<file path="src/rtl/qbus_dma_master.sv">
// Qbus DMA master sequencer: arbitrates for the bus, then runs a block of DATI or DATO word cycles.
// Optional build macro QDMA_BURST_LIMIT_EN: give the bus up for one cycle after every 4 transfers.
module qbus_dma_master #(
  parameter int T_ADDR      = 4,
  parameter int T_DESKEW    = 2,
  parameter int T_HOLD      = 2,
  parameter int TIMEOUT_CYC = 1000,
  parameter int SYNC_STAGES = 2
) (
  input  logic        clock,
  input  logic        RSTN,
  input  logic        start,
  input  logic        dir_write,
  input  logic [21:0] start_addr,
  input  logic [15:0] word_count,
  output logic        busy,
  output logic        done,
  output logic        error,
  input  logic [15:0] wr_data,
  input  logic        wr_valid,
  output logic        wr_ready,
  output logic [15:0] rd_data,
  output logic        rd_valid,
  input  logic        BDMGIf,
  input  logic        BSYNCf,
  input  logic        BRPLYf,
  input  logic        BINITf,
  input  logic [21:0] BDALf_IN,
  output logic        BDMRg,
  output logic        BSACKg,
  output logic        BSYNCg,
  output logic        BDINg,
  output logic        BDOUTg,
  output logic        BWTBTg,
  output logic [21:0] BDALf_OUT,
  output logic [21:0] BDALf_OE,
  output logic        Outbound
);

  typedef enum logic [3:0] {
    S_IDLE, S_REQ, S_GRANT, S_ADDR, S_SYNC, S_SETUP, S_DATA,
    S_END, S_HOLD, S_NEXT, S_RELEASE, S_REARB, S_ERR
  } state_t;

  localparam logic [15:0] ADDR_LAST   = 16'(T_ADDR - 1);
  localparam logic [15:0] DESKEW_LAST = 16'(T_DESKEW - 1);
  localparam logic [15:0] HOLD_LAST   = 16'(T_HOLD - 1);
  localparam logic [15:0] TMO_LAST    = 16'(TIMEOUT_CYC - 1);

  state_t      state, state_nx;
  logic [15:0] cnt;
  logic [21:0] addr;
  logic [15:0] count;
  logic        dir;
  logic [15:0] wdata;
  logic [15:0] rd_q;
  logic        rd_vld_q;
  logic        done_q;
  logic        err_q;
`ifdef QDMA_BURST_LIMIT_EN
  logic [1:0]  burst;
`endif

  logic [3:0]  sync_q [SYNC_STAGES];
  logic        dmg_s, sync_s, rply_s, init_s;
  logic        abort, first_setup;
  logic        drive_addr, drive_data;
  logic        unused_inputs;

  // Receiver synchronisers; all four lines idle high (negated)
  always_ff @(posedge clock or negedge RSTN) begin
    if (!RSTN) begin
      for (int i = 0; i < SYNC_STAGES; i++) sync_q[i] <= 4'hF;
    end else begin
      sync_q[0] <= {BINITf, BRPLYf, BSYNCf, BDMGIf};
      for (int i = 1; i < SYNC_STAGES; i++) sync_q[i] <= sync_q[i-1];
    end
  end

  assign dmg_s  = sync_q[SYNC_STAGES-1][0];
  assign sync_s = sync_q[SYNC_STAGES-1][1];
  assign rply_s = sync_q[SYNC_STAGES-1][2];
  assign init_s = sync_q[SYNC_STAGES-1][3];

  assign unused_inputs = ^{BDALf_IN[21:16], start_addr[0]};

  assign abort = !init_s && (state != S_IDLE) && (state != S_RELEASE) && (state != S_ERR);
  assign first_setup = (state == S_SETUP) && (cnt == 16'd0);

  always_comb begin
    state_nx = state;
    case (state)
      S_IDLE:    if (start && init_s && word_count != 16'd0) state_nx = S_REQ;
      S_REQ:     if (!dmg_s && sync_s && rply_s) state_nx = S_GRANT;
      S_GRANT:   state_nx = S_ADDR;
      S_ADDR:    if (cnt >= ADDR_LAST && (!dir || wr_valid)) state_nx = S_SYNC;
      S_SYNC:    if (cnt >= DESKEW_LAST) state_nx = S_SETUP;
      S_SETUP:   if (cnt >= DESKEW_LAST) state_nx = S_DATA;
      S_DATA: begin
        if (!rply_s)               state_nx = S_END;
        else if (cnt >= TMO_LAST)  state_nx = S_ERR;
      end
      S_END: begin
        if (rply_s)                state_nx = S_HOLD;
        else if (cnt >= TMO_LAST)  state_nx = S_ERR;
      end
      S_HOLD:    if (cnt >= HOLD_LAST) state_nx = S_NEXT;
      S_NEXT: begin
        if (count == 16'd1)        state_nx = S_RELEASE;
`ifdef QDMA_BURST_LIMIT_EN
        else if (burst == 2'd3)    state_nx = S_REARB;
`endif
        else                       state_nx = S_ADDR;
      end
      S_REARB:   state_nx = S_REQ;
      S_RELEASE: state_nx = S_IDLE;
      S_ERR:     state_nx = S_IDLE;
      default:   state_nx = S_IDLE;
    endcase
    // Bus INIT overrides every transition
    if (!init_s) state_nx = S_IDLE;
  end

  always_ff @(posedge clock or negedge RSTN) begin
    if (!RSTN) begin
      state    <= S_IDLE;
      cnt      <= '0;
      addr     <= '0;
      count    <= '0;
      dir      <= 1'b0;
      wdata    <= '0;
      rd_q     <= '0;
      rd_vld_q <= 1'b0;
      done_q   <= 1'b0;
      err_q    <= 1'b0;
`ifdef QDMA_BURST_LIMIT_EN
      burst    <= '0;
`endif
    end else begin
      state    <= state_nx;
      cnt      <= (state_nx != state) ? 16'd0 : ((cnt == 16'hFFFF) ? cnt : cnt + 16'd1);
      done_q   <= 1'b0;
      rd_vld_q <= 1'b0;
      if (state == S_IDLE && start && init_s) begin
        err_q <= 1'b0;
        if (word_count == 16'd0) begin
          done_q <= 1'b1;
        end else begin
          addr  <= {start_addr[21:1], 1'b0};
          count <= word_count;
          dir   <= dir_write;
`ifdef QDMA_BURST_LIMIT_EN
          burst <= '0;
`endif
        end
      end
      if (first_setup && dir) wdata <= wr_data;
      if (state == S_DATA && !rply_s && !dir && init_s) begin
        rd_q     <= ~BDALf_IN[15:0];
        rd_vld_q <= 1'b1;
      end
      if (state == S_NEXT && init_s) begin
        addr  <= addr + 22'd2;
        count <= count - 16'd1;
`ifdef QDMA_BURST_LIMIT_EN
        burst <= burst + 2'd1;
`endif
      end
      if (state == S_ERR) err_q <= 1'b1;
      if (abort) begin
        err_q  <= 1'b1;
        done_q <= 1'b1;
      end
    end
  end

  // Output decode; every drive is forced off while bus INIT is asserted
  assign drive_addr = (state == S_ADDR) || (state == S_SYNC);
  assign drive_data = dir && ((state == S_SETUP) || (state == S_DATA) ||
                              (state == S_END)   || (state == S_HOLD));

  always_comb begin
    BDMRg     = init_s && (state == S_REQ);
    BSACKg    = init_s && (state inside {S_GRANT, S_ADDR, S_SYNC, S_SETUP, S_DATA,
                                         S_END, S_HOLD, S_NEXT});
    BSYNCg    = init_s && (state inside {S_SYNC, S_SETUP, S_DATA, S_END, S_HOLD});
    BDINg     = init_s && (state == S_DATA) && !dir;
    BDOUTg    = init_s && (state == S_DATA) && dir;
    BWTBTg    = init_s && drive_addr && dir;
    Outbound  = init_s && (drive_addr || drive_data);
    BDALf_OE  = {22{Outbound}};
    BDALf_OUT = '0;
    if (init_s && drive_addr)
      BDALf_OUT = addr;
    else if (init_s && drive_data)
      BDALf_OUT = {6'b0, (first_setup ? wr_data : wdata)};
    wr_ready  = init_s && first_setup && dir;
    rd_valid  = init_s && rd_vld_q;
    rd_data   = init_s ? rd_q : 16'd0;
    busy      = init_s && (state != S_IDLE) && (state != S_RELEASE) && (state != S_ERR);
    done      = done_q || (state == S_RELEASE) || (state == S_ERR);
    error     = err_q;
  end

endmodule

</file>
<file path="config.mk">
export PLATFORM = ihp-sg13g2
export DESIGN_NAME = qbus_dma_master
export DESIGN_NICKNAME = d
export VERILOG_FILES = /design/src/rtl/qbus_dma_master.sv
export SDC_FILE = /design/constraint.sdc
export NUM_CORES = 1
export LEC_CHECK = 0
export BUFFER_PORTS_ARGS = -buffer_cell sg13g2_buf_2
export CORE_MARGIN = 17
export CORE_UTILIZATION = 50
export DETAILED_ROUTE_END_ITERATION = 10
export PLACE_DENSITY = 0.83
export RECOVER_POWER = 25
export SYNTH_ARGS = -nofsm -noshare
export SYNTH_HDL_FRONTEND = slang
export SYNTH_SLANG_ARGS = --single-unit
</file>
<file path="constraint.sdc">
create_clock -name clock -period 1.7 [get_ports clock]
set_input_delay 0.085 -clock clock [delete_from_list [all_inputs] [get_ports clock]]
set_output_delay 0.085 -clock clock [all_outputs]
set_load 0.01 [all_outputs]
</file>
==> results.ini, run 1 <==
[cts]
htree_num_levels=4
cts-root-to-sink-buffers=2
clk_pin_slew_worst_paths_ns=0.03
worstSkewPairLatency_ns=0.29
tritoncts_clock_tree=built
numCtsBuffers=17
clk_root_buffer_cell=buf_8
clock_sinks=101

[drt]
detailedRoute.firstIterationViolations=460
route.final.wire_length_um=26000
post_drt_via_cell_ratio=6.18
drc_errors=0
routed_wire_per_std_cell_um=26.4
total_number_of_vias=6085
antenna_violating_nets_post_route=0
drt_first_pass_iters=5

[sta]
timing.clock.skew_ns=0.00675
finalWorstPathRequiredPeriod_ns=1.77
setup_ws_ns=-0.0669
pins_over_their_fanout_limit=1
fin_tns_setup_ns=-0.819
timing.final.crit_share=1.04
slew_headroom=0.861
max_slew.worst_pin.slew_ns=0.348
timing.final.max_slew_violations=0
final_hold_viol_count=0
timing.fmax_mhz=566
rsz_0062_raised_after_global_routing=yes
hold_ws_ns=0.0102
setup-violations-final=19

[global_routing]
pin_count_of_the_biggest_net_entering_global_routing=17
overflow=0
busiest_layer=Metal2
number_of_global_route_vias_before_repair=5999
grt_pass1_wl_um=39700
globalRoutemetal3Util=0.157
initial_antenna_violation_count=0
gr-usage-metal2=0.269
gr-usage-metal4=0.00317
grtUsageTotal=0.104

[place]
post_dp_cell_area_um2=12200
place_congestion=0.560
dp_hpwl_um=18500
place_ws_ns=-0.0337
portBuffers=149

[synthesis]
synthTopCellsByArea=dfrbpq_1, mux2_1, o21ai_1
postSynthNetCount=776
synth.largest_area_cell=dfrbpq_1
area_share_of_the_leading_cell_type_in_the_synthesized_netlist=0.464
netlist_area_um2=10700
postSynthRegisterBits=101
synthesis_warning_total=1
syn_inst=691
yosys_most_used_dff=dfrbpq_1
synth_cell_types=32
register_area_share_after_synthesis=0.464
post_synth.cell_area_avg_um2=15.4

[floorplanning]
floorplan.die.width_um=180
initial_core_util=0.511
die_height_um=180
fp.dieArea_um2=32400
placement_rows=38
core-area_um2=20900
floorplan.tapcells=0
num_io_pins=157

[critical_path]
cp-start-kind=flip-flop
end_kind=flip-flop
critPathArrivalTime_ns=1.94
critical_path_class=reg2reg
cp_max_fo=5
critical_path_required_ns=1.87
ff2ff_path_depth=10

[power_and_ir_drop]
p_per_area_nw_per_um2=457
ir_worst_vdd_mv=9.72
static-leakage-power_nw=537

[finish]
area_growth_syn_to_layout_pct=34.4
multi_input_comb_area_um2=4800
fill_count=934
nets=1060
fraction_of_layout_cells_with_a_size_suffix_above_1=0.215
n_antenna_cell=0
layout_common_cells=buf_2, buf_1, dfrbpq_1
layout_commonest_cell=buf_2
regArea_um2=4960
layout.cell_area.non_filler_um2=14300
fin_util=0.686

[run]
max_cap_viol_count=0

[outcome]
run_status=finished, violations left
failed_checks=max-fanout violations, negative setup slack

[worst_hold_path]
cell_depth_of_the_worst_min_delay_path=3
min_delay_path_class=in2reg

==> layer usage <==
| metal | wire length, um | part of all wire | vias up |
|---|---|---|---|
| Metal3 | 11000 | 0.42 | 275 |
| Metal1 | - | - | 3024 |
| Metal2 | 13400 | 0.52 | 2779 |
| Metal5 | 37 | 0.0014 | - |
| Metal4 | 1510 | 0.058 | 7 |
==> registers in the layout, indices dropped and copies added, names as in the netlist <==
name      flops
done_q        1
count        16
sync_q        5
wdata        16
dir           1
dmg_s         1
addr         21
rd_vld_q      1
init_s        1
error         1
state         4
cnt          16
rd_q         16
rply_s        1
==> report_power, final <==
group          switching (W)  internal [W]
registers           0.000135       0.00345
clock network       0.000708       0.00143
logic               0.000408      0.000416
total                0.00125       0.00529
==> cell type report <==
type                    count  area share
flip-flops and latches    101       0.346
multi-input cells         463       0.335
repair buffers            339       0.242
clock buffers              17      0.0523
inverters                  53      0.0204
clock inverters            11     0.00418
==> logic make-up (layout without fill, tap and decap cells) <==
group,after synthesis,in the layout,share of synthesized area
buffers and inverters,127,420,0.0900
flip-flops,101,101,0.464
AND/OR/NAND/NOR,268,268,0.229
AO/OA/AOI/OAI,149,149,0.143
XOR/XNOR,12,12,0.0163
multiplexers,34,34,0.0578
==> worst paths after layout <==
| path | from | slack (ns) | endpoint |
|---|---|---|---|
| max in group asynchronous | RSTN | 0.93 | addr[11]$_DFFE_PN0P_ |
| min | start_addr[1] | 0.01 | addr[1]$_DFFE_PN0P_ |
| min reg2reg | sync_q[7]$_DFF_PN1_ | 0.19 | init_s$_DFF_PN1_ |
| min in group asynchronous | RSTN | 0.15 | rd_q[6]$_DFFE_PN0P_ |
| max | cnt[7]$_DFFE_PN0P_ | -0.07 | cnt[0]$_DFFE_PN0P_ |
| max reg2reg | cnt[7]$_DFFE_PN0P_ | -0.07 | cnt[0]$_DFFE_PN0P_ |
==> cells in the mapped netlist, types with 9 or more instances <==
library cell and n:
nor3_1 21, nand4_1 12, nor4_1 11, and3_1 20, nor2_1 53, mux2_1 34, nor2b_1 29, nand2b_1 9
dfrbpq_1 101, a21oi_1 30, nand2_1 57, buf_4 10, o21ai_1 65, a221oi_1 18, and2_1 20, a22oi_1 32
xnor2_1 9, nand3_1 13, buf_1 59, inv_1 52
==> critical path, stage by stage, from the launching register on <==
cell and delay [ns]:
dfrbpq_1 0.18, nor4_2 0.19, nand4_1 0.17, buf_2 0.14
xnor2_1 0.10, a221oi_1 0.19, nand4_1 0.15, a221oi_1 0.18
buf_4 0.16, buf_1 0.08, and3_1 0.11
==> repair_timing <==
item	CTS	global route
setup buffers	11	6
pin swaps	10	10
setup endpoints to repair	47	66
gates resized for setup	22	20
endpoints found under the hold margin	59	1
hold buffers	59	1
==> metrics by stage <==
| stage | std cells | power (W) |
|---|---|---|
| floorplan | 691 | 0.00397 |
| global placement | 876 | 0.00424 |
| detailed placement | 879 | 0.00426 |
| CTS | 977 | 0.00651 |
| global route | 984 | 0.00675 |
| finish | 984 | 0.00654 |
Note: power is estimated with default switching activity, not from simulation.
==> run 2, diff against run 1 <==
- CORE_UTILIZATION: 50 -> 35
- PLACE_DENSITY: 0.83 -> 0.62
==> run 2 against run 1 <==
Against the previous run:
- the flow still finishes with violations (max-fanout violations, negative setup slack)
- cell area up 1.8%
- sequential power about the same
- first-iteration DRC count down 28%
- fmax up 2.3%
- final cell count up 1.7%
- sequential cell count unchanged
- sequential share of layout area down 0.62 points
- non-clock buffer count up 17
- critical path type unchanged
==> results.ini, run 2 (synthesis results as in run 1) <==
[run]
max_cap_viol_count=0  ; unchanged

[floorplanning]
initial_core_util=0.360  ; was 0.511
fp.dieArea_um2=43500  ; was 32400 um2
num_io_pins=157  ; unchanged
floorplan.die.width_um=209  ; was 180 um
die_height_um=209  ; was 180 um
placement_rows=45  ; was 38
floorplan.tapcells=0  ; unchanged
core-area_um2=29600  ; was 20900 um2

[finish]
nets=1077  ; was 1060
fraction_of_layout_cells_with_a_size_suffix_above_1=0.221  ; was 0.215
largest_register_ffs=21  ; unchanged
layout_commonest_cell=buf_2  ; unchanged
layoutNonFillerInstCount=1001  ; was 984
n_antenna_cell=0  ; unchanged
registers.top_by_ff_count=addr  ; unchanged
layout_common_cells=buf_2, buf_1, dfrbpq_1  ; unchanged
area_growth_syn_to_layout_pct=36.9  ; was 34.4%

[global_routing]
pin_count_of_the_biggest_net_entering_global_routing=17  ; unchanged
grtUsageTotal=0.0794  ; was 0.104
grt_pass1_wl_um=39500  ; was 39700 um
overflow=0  ; unchanged
initial_antenna_violation_count=0  ; unchanged
number_of_global_route_vias_before_repair=6062  ; was 5999

[sta]
final_hold_viol_count=0  ; unchanged
setup_ws_ns=-0.0274  ; was -0.0669 ns
timing.final.crit_share=1.02  ; was 1.04
max_slew.worst_pin.slew_ns=0.235  ; was 0.348 ns
pins_over_their_fanout_limit=1  ; unchanged
hold_ws_ns=0.0212  ; was 0.0102 ns
slew_headroom=0.906  ; was 0.861
timing.fmax_mhz=579  ; was 566 MHz
setup-violations-final=15  ; was 19
finalWorstPathRequiredPeriod_ns=1.73  ; was 1.77 ns
timing.final.max_slew_violations=0  ; unchanged
rsz_0062_raised_after_global_routing=yes  ; unchanged
timing.clock.skew_ns=0.00253  ; was 0.00675 ns

[critical_path]
cp-start-kind=flip-flop  ; unchanged
end_kind=flip-flop  ; unchanged
critical_path_required_ns=1.88  ; was 1.87 ns
critical_path_class=reg2reg  ; unchanged
critPathArrivalTime_ns=1.91  ; was 1.94 ns
cp_max_fo=6  ; was 5

[place]
numPlacedInstances=879  ; unchanged
portBuffers=149  ; unchanged
place_congestion=0.545  ; was 0.560
dp_hpwl_um=19600  ; was 18500 um

[outcome]
run_status=finished, violations left  ; unchanged
failed_checks=max-fanout violations, negative setup slack  ; unchanged

[cts]
clock_sinks=101  ; unchanged
numCtsBuffers=17  ; unchanged
clk_root_buffer_cell=buf_8  ; unchanged
htree_num_levels=4  ; unchanged
cts-root-to-sink-buffers=2  ; unchanged
tritoncts_clock_tree=built  ; unchanged
clk_pin_slew_worst_paths_ns=0.03  ; about the same
worstSkewPairLatency_ns=0.30  ; was 0.29 ns

[drt]
drc_errors=0  ; unchanged
detailedRoute.firstIterationViolations=332  ; was 460
total_number_of_vias=5806  ; was 6085
drt_first_pass_iters=4  ; was 5
antenna_violating_nets_post_route=0  ; unchanged
route.final.wire_length_um=26200  ; was 26000 um
post_drt_via_cell_ratio=5.80  ; was 6.18
routed_wire_per_std_cell_um=26.1  ; was 26.4 um

[power_and_ir_drop]
p_per_area_nw_per_um2=450  ; was 457 nW/um2
static-leakage-power_nw=1060  ; was 537 nW
ir_worst_vdd_mv=6.13  ; was 9.72 mV
total_power_w=0.00657  ; was 0.00654 W

[worst_hold_path]
min_delay_path_class=in2reg  ; unchanged

==> run 2: cell count changes in the layout (fill, tap and decap cells not counted), sizes merged <==
cell         delta
buf            +11
dlygate4sd3     +6
==> run 2: path summary, 6_finish.rpt <==
check | from | depth (start not counted) | to | slack [ns]
worst max-delay path | count[4]$_DFFE_PN0P_ | 9 | cnt[11]$_DFFE_PN0P_ | -0.03
worst max register to register | count[4]$_DFFE_PN0P_ | 9 | cnt[11]$_DFFE_PN0P_ | -0.03
worst min register to register | sync_q[7]$_DFF_PN1_ | 0 | init_s$_DFF_PN1_ | 0.19
max in group asynchronous | RSTN | 3 | count[11]$_DFFE_PN0P_ | 1.02
worst min-delay path | word_count[9] | 3 | count[9]$_DFFE_PN0P_ | 0.02
min in group asynchronous | RSTN | 1 | state[2]$_DFF_PN0_ | 0.12
==> run 2: per-stage QoR <==
step	setup slack [ns]	area (um2)	util	TNS, ns
detailed placement	-0.0249	12300	0.415	-0.0984
floorplan	0.0205	10700	-	0
finish	-0.0274	14600	0.493	-0.142
global route	-0.113	14600	0.493	-2.93
global placement	-0.0179	12300	0.415	-0.0966
CTS	-0.0272	14400	0.487	-0.282
==> run 2: critical path, stage by stage (launching register included) <==
cell      delay, ns
dfrbpq_1       0.17
or4_1          0.24
or4_1          0.23
or2_1          0.12
a221oi_1       0.18
nand4_1        0.13
a221oi_1       0.18
buf_2          0.15
buf_8          0.09
and3_1         0.11
==> run 2: metal layers <==
metal | share of wire | routed length (um) | GRT usage
Metal5 | 0.0013 | 34 | 0
Metal4 | 0.019 | 489 | 0
Metal3 | 0.47 | 12200 | 0.136
Metal2 | 0.51 | 13400 | 0.187
==> run 2: area by class of cell <==
class	instances	area, um2
Clock inverter	11	59.9
Sequential cell	101	4960
Fill cell	1685	15000
Multi-Input combinational cell	463	4800
Timing Repair Buffer	356	3730
Inverter	53	292
Clock buffer	17	749
==> run 2: where the power goes <==
| part | internal, W | switching [W] |
|---|---|---|
| Sequential | 0.00345 | 0.000131 |
| Combinational | 0.000429 | 0.000394 |
| Clock | 0.00143 | 0.000735 |
==> run 2: repair_timing <==
action	CTS	global route
hold endpoints to repair	66	0
resized for setup	27	20
endpoints found under the setup margin	46	65
hold buffers	66	0
setup buffers	23	14
pin swaps	14	17
==> run 3, diff against run 2 <==
- ABC_AREA: default -> 1
- PLACE_DENSITY: 0.62 -> 0.63
==> run 3 against run 2 <==
Against the previous run:
- the flow still finishes with violations (max-fanout violations, negative setup slack)
- clock-buffer cell count unchanged
- clock skew increased by 0.0019 ns
- sequential cell count unchanged
- fmax decreased by 0.73%
- cell area increased by 0.19%
- clock power about the same
- core utilization increased by 2.6 points
- sequential power decreased by 3%
- critical path type is now in2reg
- largest cell class unchanged
==> results.ini, run 3 <==
[sta]
timing.clock.skew_ns=0.00443  ; was 0.00253 ns
max_slew.worst_pin.slew_ns=0.258  ; was 0.235 ns
setup_ws_ns=-0.0401  ; was -0.0274 ns
timing.final.max_slew_violations=0  ; unchanged
rsz_0062_raised_after_global_routing=yes  ; unchanged
pins_over_their_fanout_limit=1  ; unchanged
timing.fmax_mhz=575  ; was 579 MHz
final_hold_viol_count=0  ; unchanged
hold_ws_ns=0.0186  ; was 0.0212 ns
timing.final.crit_share=1.02  ; about the same
slew_headroom=0.897  ; was 0.906
finalWorstPathRequiredPeriod_ns=1.74  ; was 1.73 ns
setup-violations-final=15  ; unchanged

[critical_path]
critPathMaxStageDelay_ns=0.37  ; was 0.24 ns
critical_path_required_ns=1.87  ; was 1.88 ns
cp_max_fo=7  ; was 6
cp-start-kind=input pin  ; was flip-flop
timing.critical_path.slowest_stage_cell=dlygate4sd3_1  ; was or4_1
cp_cell_sequence=dlygate4sd3_1 > buf_2 > nor4_1 > nand4_1 > buf_1 > nand2_1 > nand4_1 > nor3_1 > nand3_1 > nand2_2 > xnor2_1 > nand2_2 > buf_8 > nor3_2  ; was or4_1 > or4_1 > or2_1 > a221oi_1 > nand4_1 > a221oi_1 > buf_2 > buf_8 > and3_1
worst-path-buf-inv=4  ; was 2
end_kind=flip-flop  ; unchanged
cpLargestDelayFamily=simple AND/OR/NAND/NOR gates  ; unchanged
critPathArrivalTime_ns=1.91  ; about the same
critical_path_class=in2reg  ; was reg2reg

[floorplanning]
num_io_pins=157  ; unchanged
initial_core_util=0.359  ; was 0.360
fp.dieArea_um2=41600  ; was 43500 um2
floorplan.tapcells=0  ; unchanged
placement_rows=44  ; was 45
die_height_um=204  ; was 209 um
floorplan.die.width_um=204  ; was 209 um
core-area_um2=28200  ; was 29600 um2

[synthesis]
netlist_area_um2=10100  ; was 10700 um2
synthesis_warning_total=1  ; unchanged
register_area_share_after_synthesis=0.489  ; was 0.464
postSynthRegisterBits=101  ; unchanged
synth.largest_area_cell=dfrbpq_1  ; unchanged
postSynthNetCount=804  ; was 776
post-synth-top-count-cell=o21ai_1  ; was dfrbpq_1
post_synth.cell_area_avg_um2=14.1  ; was 15.4 um2
synthTopCellsByArea=dfrbpq_1, o21ai_1, nand2_1  ; was dfrbpq_1, mux2_1, o21ai_1
area_share_of_the_leading_cell_type_in_the_synthesized_netlist=0.489  ; was 0.464
commonest_cells_post_synth=o21ai_1, inv_1, dfrbpq_1  ; was dfrbpq_1, o21ai_1, buf_1
yosys_most_used_dff=dfrbpq_1  ; unchanged
synth_cell_types=29  ; was 32
syn_inst=719  ; was 691

[cts]
clk_pin_slew_worst_paths_ns=0.03  ; about the same
cts-root-to-sink-buffers=2  ; unchanged
htree_num_levels=4  ; unchanged
clock_sinks=101  ; unchanged
clk_root_buffer_cell=buf_8  ; unchanged
worstSkewPairLatency_ns=0.30  ; about the same
tritoncts_clock_tree=built  ; unchanged
numCtsBuffers=17  ; unchanged

[finish]
registers.top_by_ff_count=addr  ; unchanged
fraction_of_layout_cells_with_a_size_suffix_above_1=0.278  ; was 0.221
area_growth_syn_to_layout_pct=44.6  ; was 36.9%
multi_input_comb_area_um2=4440  ; was 4800 um2
layout_common_cells=buf_2, buf_1, o21ai_1  ; was buf_2, buf_1, dfrbpq_1
nets=1133  ; was 1077
layout_commonest_cell=buf_2  ; unchanged
fill_count=1620  ; was 1685
largest_register_ffs=21  ; unchanged
n_antenna_cell=0  ; unchanged
regArea_um2=4970  ; was 4960 um2

[worst_hold_path]
min_delay_path_class=in2reg  ; unchanged

[drt]
route.final.wire_length_um=24400  ; was 26200 um
detailedRoute.firstIterationViolations=235  ; was 332
post_drt_via_cell_ratio=5.46  ; was 5.80
routed_wire_per_std_cell_um=23.1  ; was 26.1 um
antenna_violating_nets_post_route=0  ; unchanged
drc_errors=0  ; unchanged
drt_first_pass_iters=4  ; unchanged
total_number_of_vias=5767  ; was 5806

[power_and_ir_drop]
p_per_area_nw_per_um2=440  ; was 450 nW/um2
static-leakage-power_nw=961  ; was 1060 nW
total_power_w=0.00644  ; was 0.00657 W
ir_worst_vdd_mv=6.46  ; was 6.13 mV

[outcome]
failed_checks=max-fanout violations, negative setup slack  ; unchanged
run_status=finished, violations left  ; unchanged

[global_routing]
initial_antenna_violation_count=0  ; unchanged
grtUsageTotal=0.0758  ; was 0.0794
pin_count_of_the_biggest_net_entering_global_routing=17  ; unchanged
grt_pass1_wl_um=36600  ; was 39500 um
overflow=0  ; unchanged
number_of_global_route_vias_before_repair=5819  ; was 6062

[run]
max_cap_viol_count=0  ; unchanged

[place]
dp_hpwl_um=18400  ; was 19600 um
portBuffers=149  ; unchanged
place_congestion=0.540  ; was 0.545

## run 3: area by class of cell
type,count,area share
inverters,105,0.0408
multi-input cells,460,0.303
clock inverters,11,0.00409
clock buffers,17,0.0512
repair buffers,363,0.261
flip-flops and latches,101,0.340
## run 3: stage by stage
stage	std cells	TNS (ns)	worst slack, ns	utilization	area, um2
finish	1057	-0.423	-0.0401	0.519	14600
detailed placement	915	-0.0408	-0.0254	0.421	11900
global placement	915	0	0.00180	0.421	11900
CTS	1016	-0.175	-0.0225	0.501	14100
global route	1057	-4.66	-0.161	0.519	14600
floorplan	719	0	0.115	-	10100
## run 3: routing by layer
metal	wire length, um	GRT usage	part of all wire	up-vias
Metal1	-	-	-	3076
Metal2	12700	0.184	0.52	2591
Metal3	11200	0.125	0.46	100
Metal4	509	0	0.021	0
Metal5	0	0	0	-
## run 3: power breakdown
group | internal [W] | switching, W | total (W)
Combinational | 0.000390 | 0.000418 | 0.000808
Clock | 0.00143 | 0.000720 | 0.00215
Sequential | 0.00338 | 0.000105 | 0.00348
Total | 0.00520 | 0.00124 | 0.00644
## run 3: cells by family (layout without fill, tap and decap cells)
kind of cell    count (synthesis)  in the layout  share of synthesized area
flops                         101            101                      0.489
compound gates                181            181                      0.169
xor+xnor                       20             20                     0.0287
simple gates                  259            259                      0.215
buf+inv                       158            496                     0.0976
## run 3: final timing paths
kind	from	cells after the start	to	slack [ns]
min reg2reg	sync_q[4]$_DFF_PN1_	0	dmg_s$_DFF_PN1_	0.19
max in group asynchronous	RSTN	3	wdata[3]$_DFFE_PN0P_	1.01
max	word_count[14]	14	cnt[9]$_DFFE_PN0P_	-0.04
min	start_addr[2]	3	addr[2]$_DFFE_PN0P_	0.02
min in group asynchronous	RSTN	1	done_q$_DFF_PN0_	0.11
max reg2reg	cnt[1]$_DFFE_PN0P_	18	cnt[1]$_DFFE_PN0P_	0
## run 3: repair_timing
action | in CTS | in global routing
pin swaps | 11 | 30
hold buffers | 60 | 0
resized for setup | 58 | 52
endpoints found under the setup margin | 46 | 86
setup buffers | 16 | 44
endpoints found under the hold margin | 60 | 0
## run 3: worst reg2reg max path: stages, from the launching register on
cell and delay [ns]:
dfrbpq_1 0.20, nand2_1 0.07, nor2_1 0.06, inv_1 0.05
nor2_2 0.07, inv_1 0.06, nor2b_2 0.09, nand2_2 0.08
nor2_2 0.07, nand2_1 0.07, nor2_1 0.08, and2_1 0.12
nand2_2 0.07, nor2_2 0.13, inv_4 0.05, nand2_1 0.04
inv_1 0.05, o21ai_1 0.13, a21oi_2 0.08
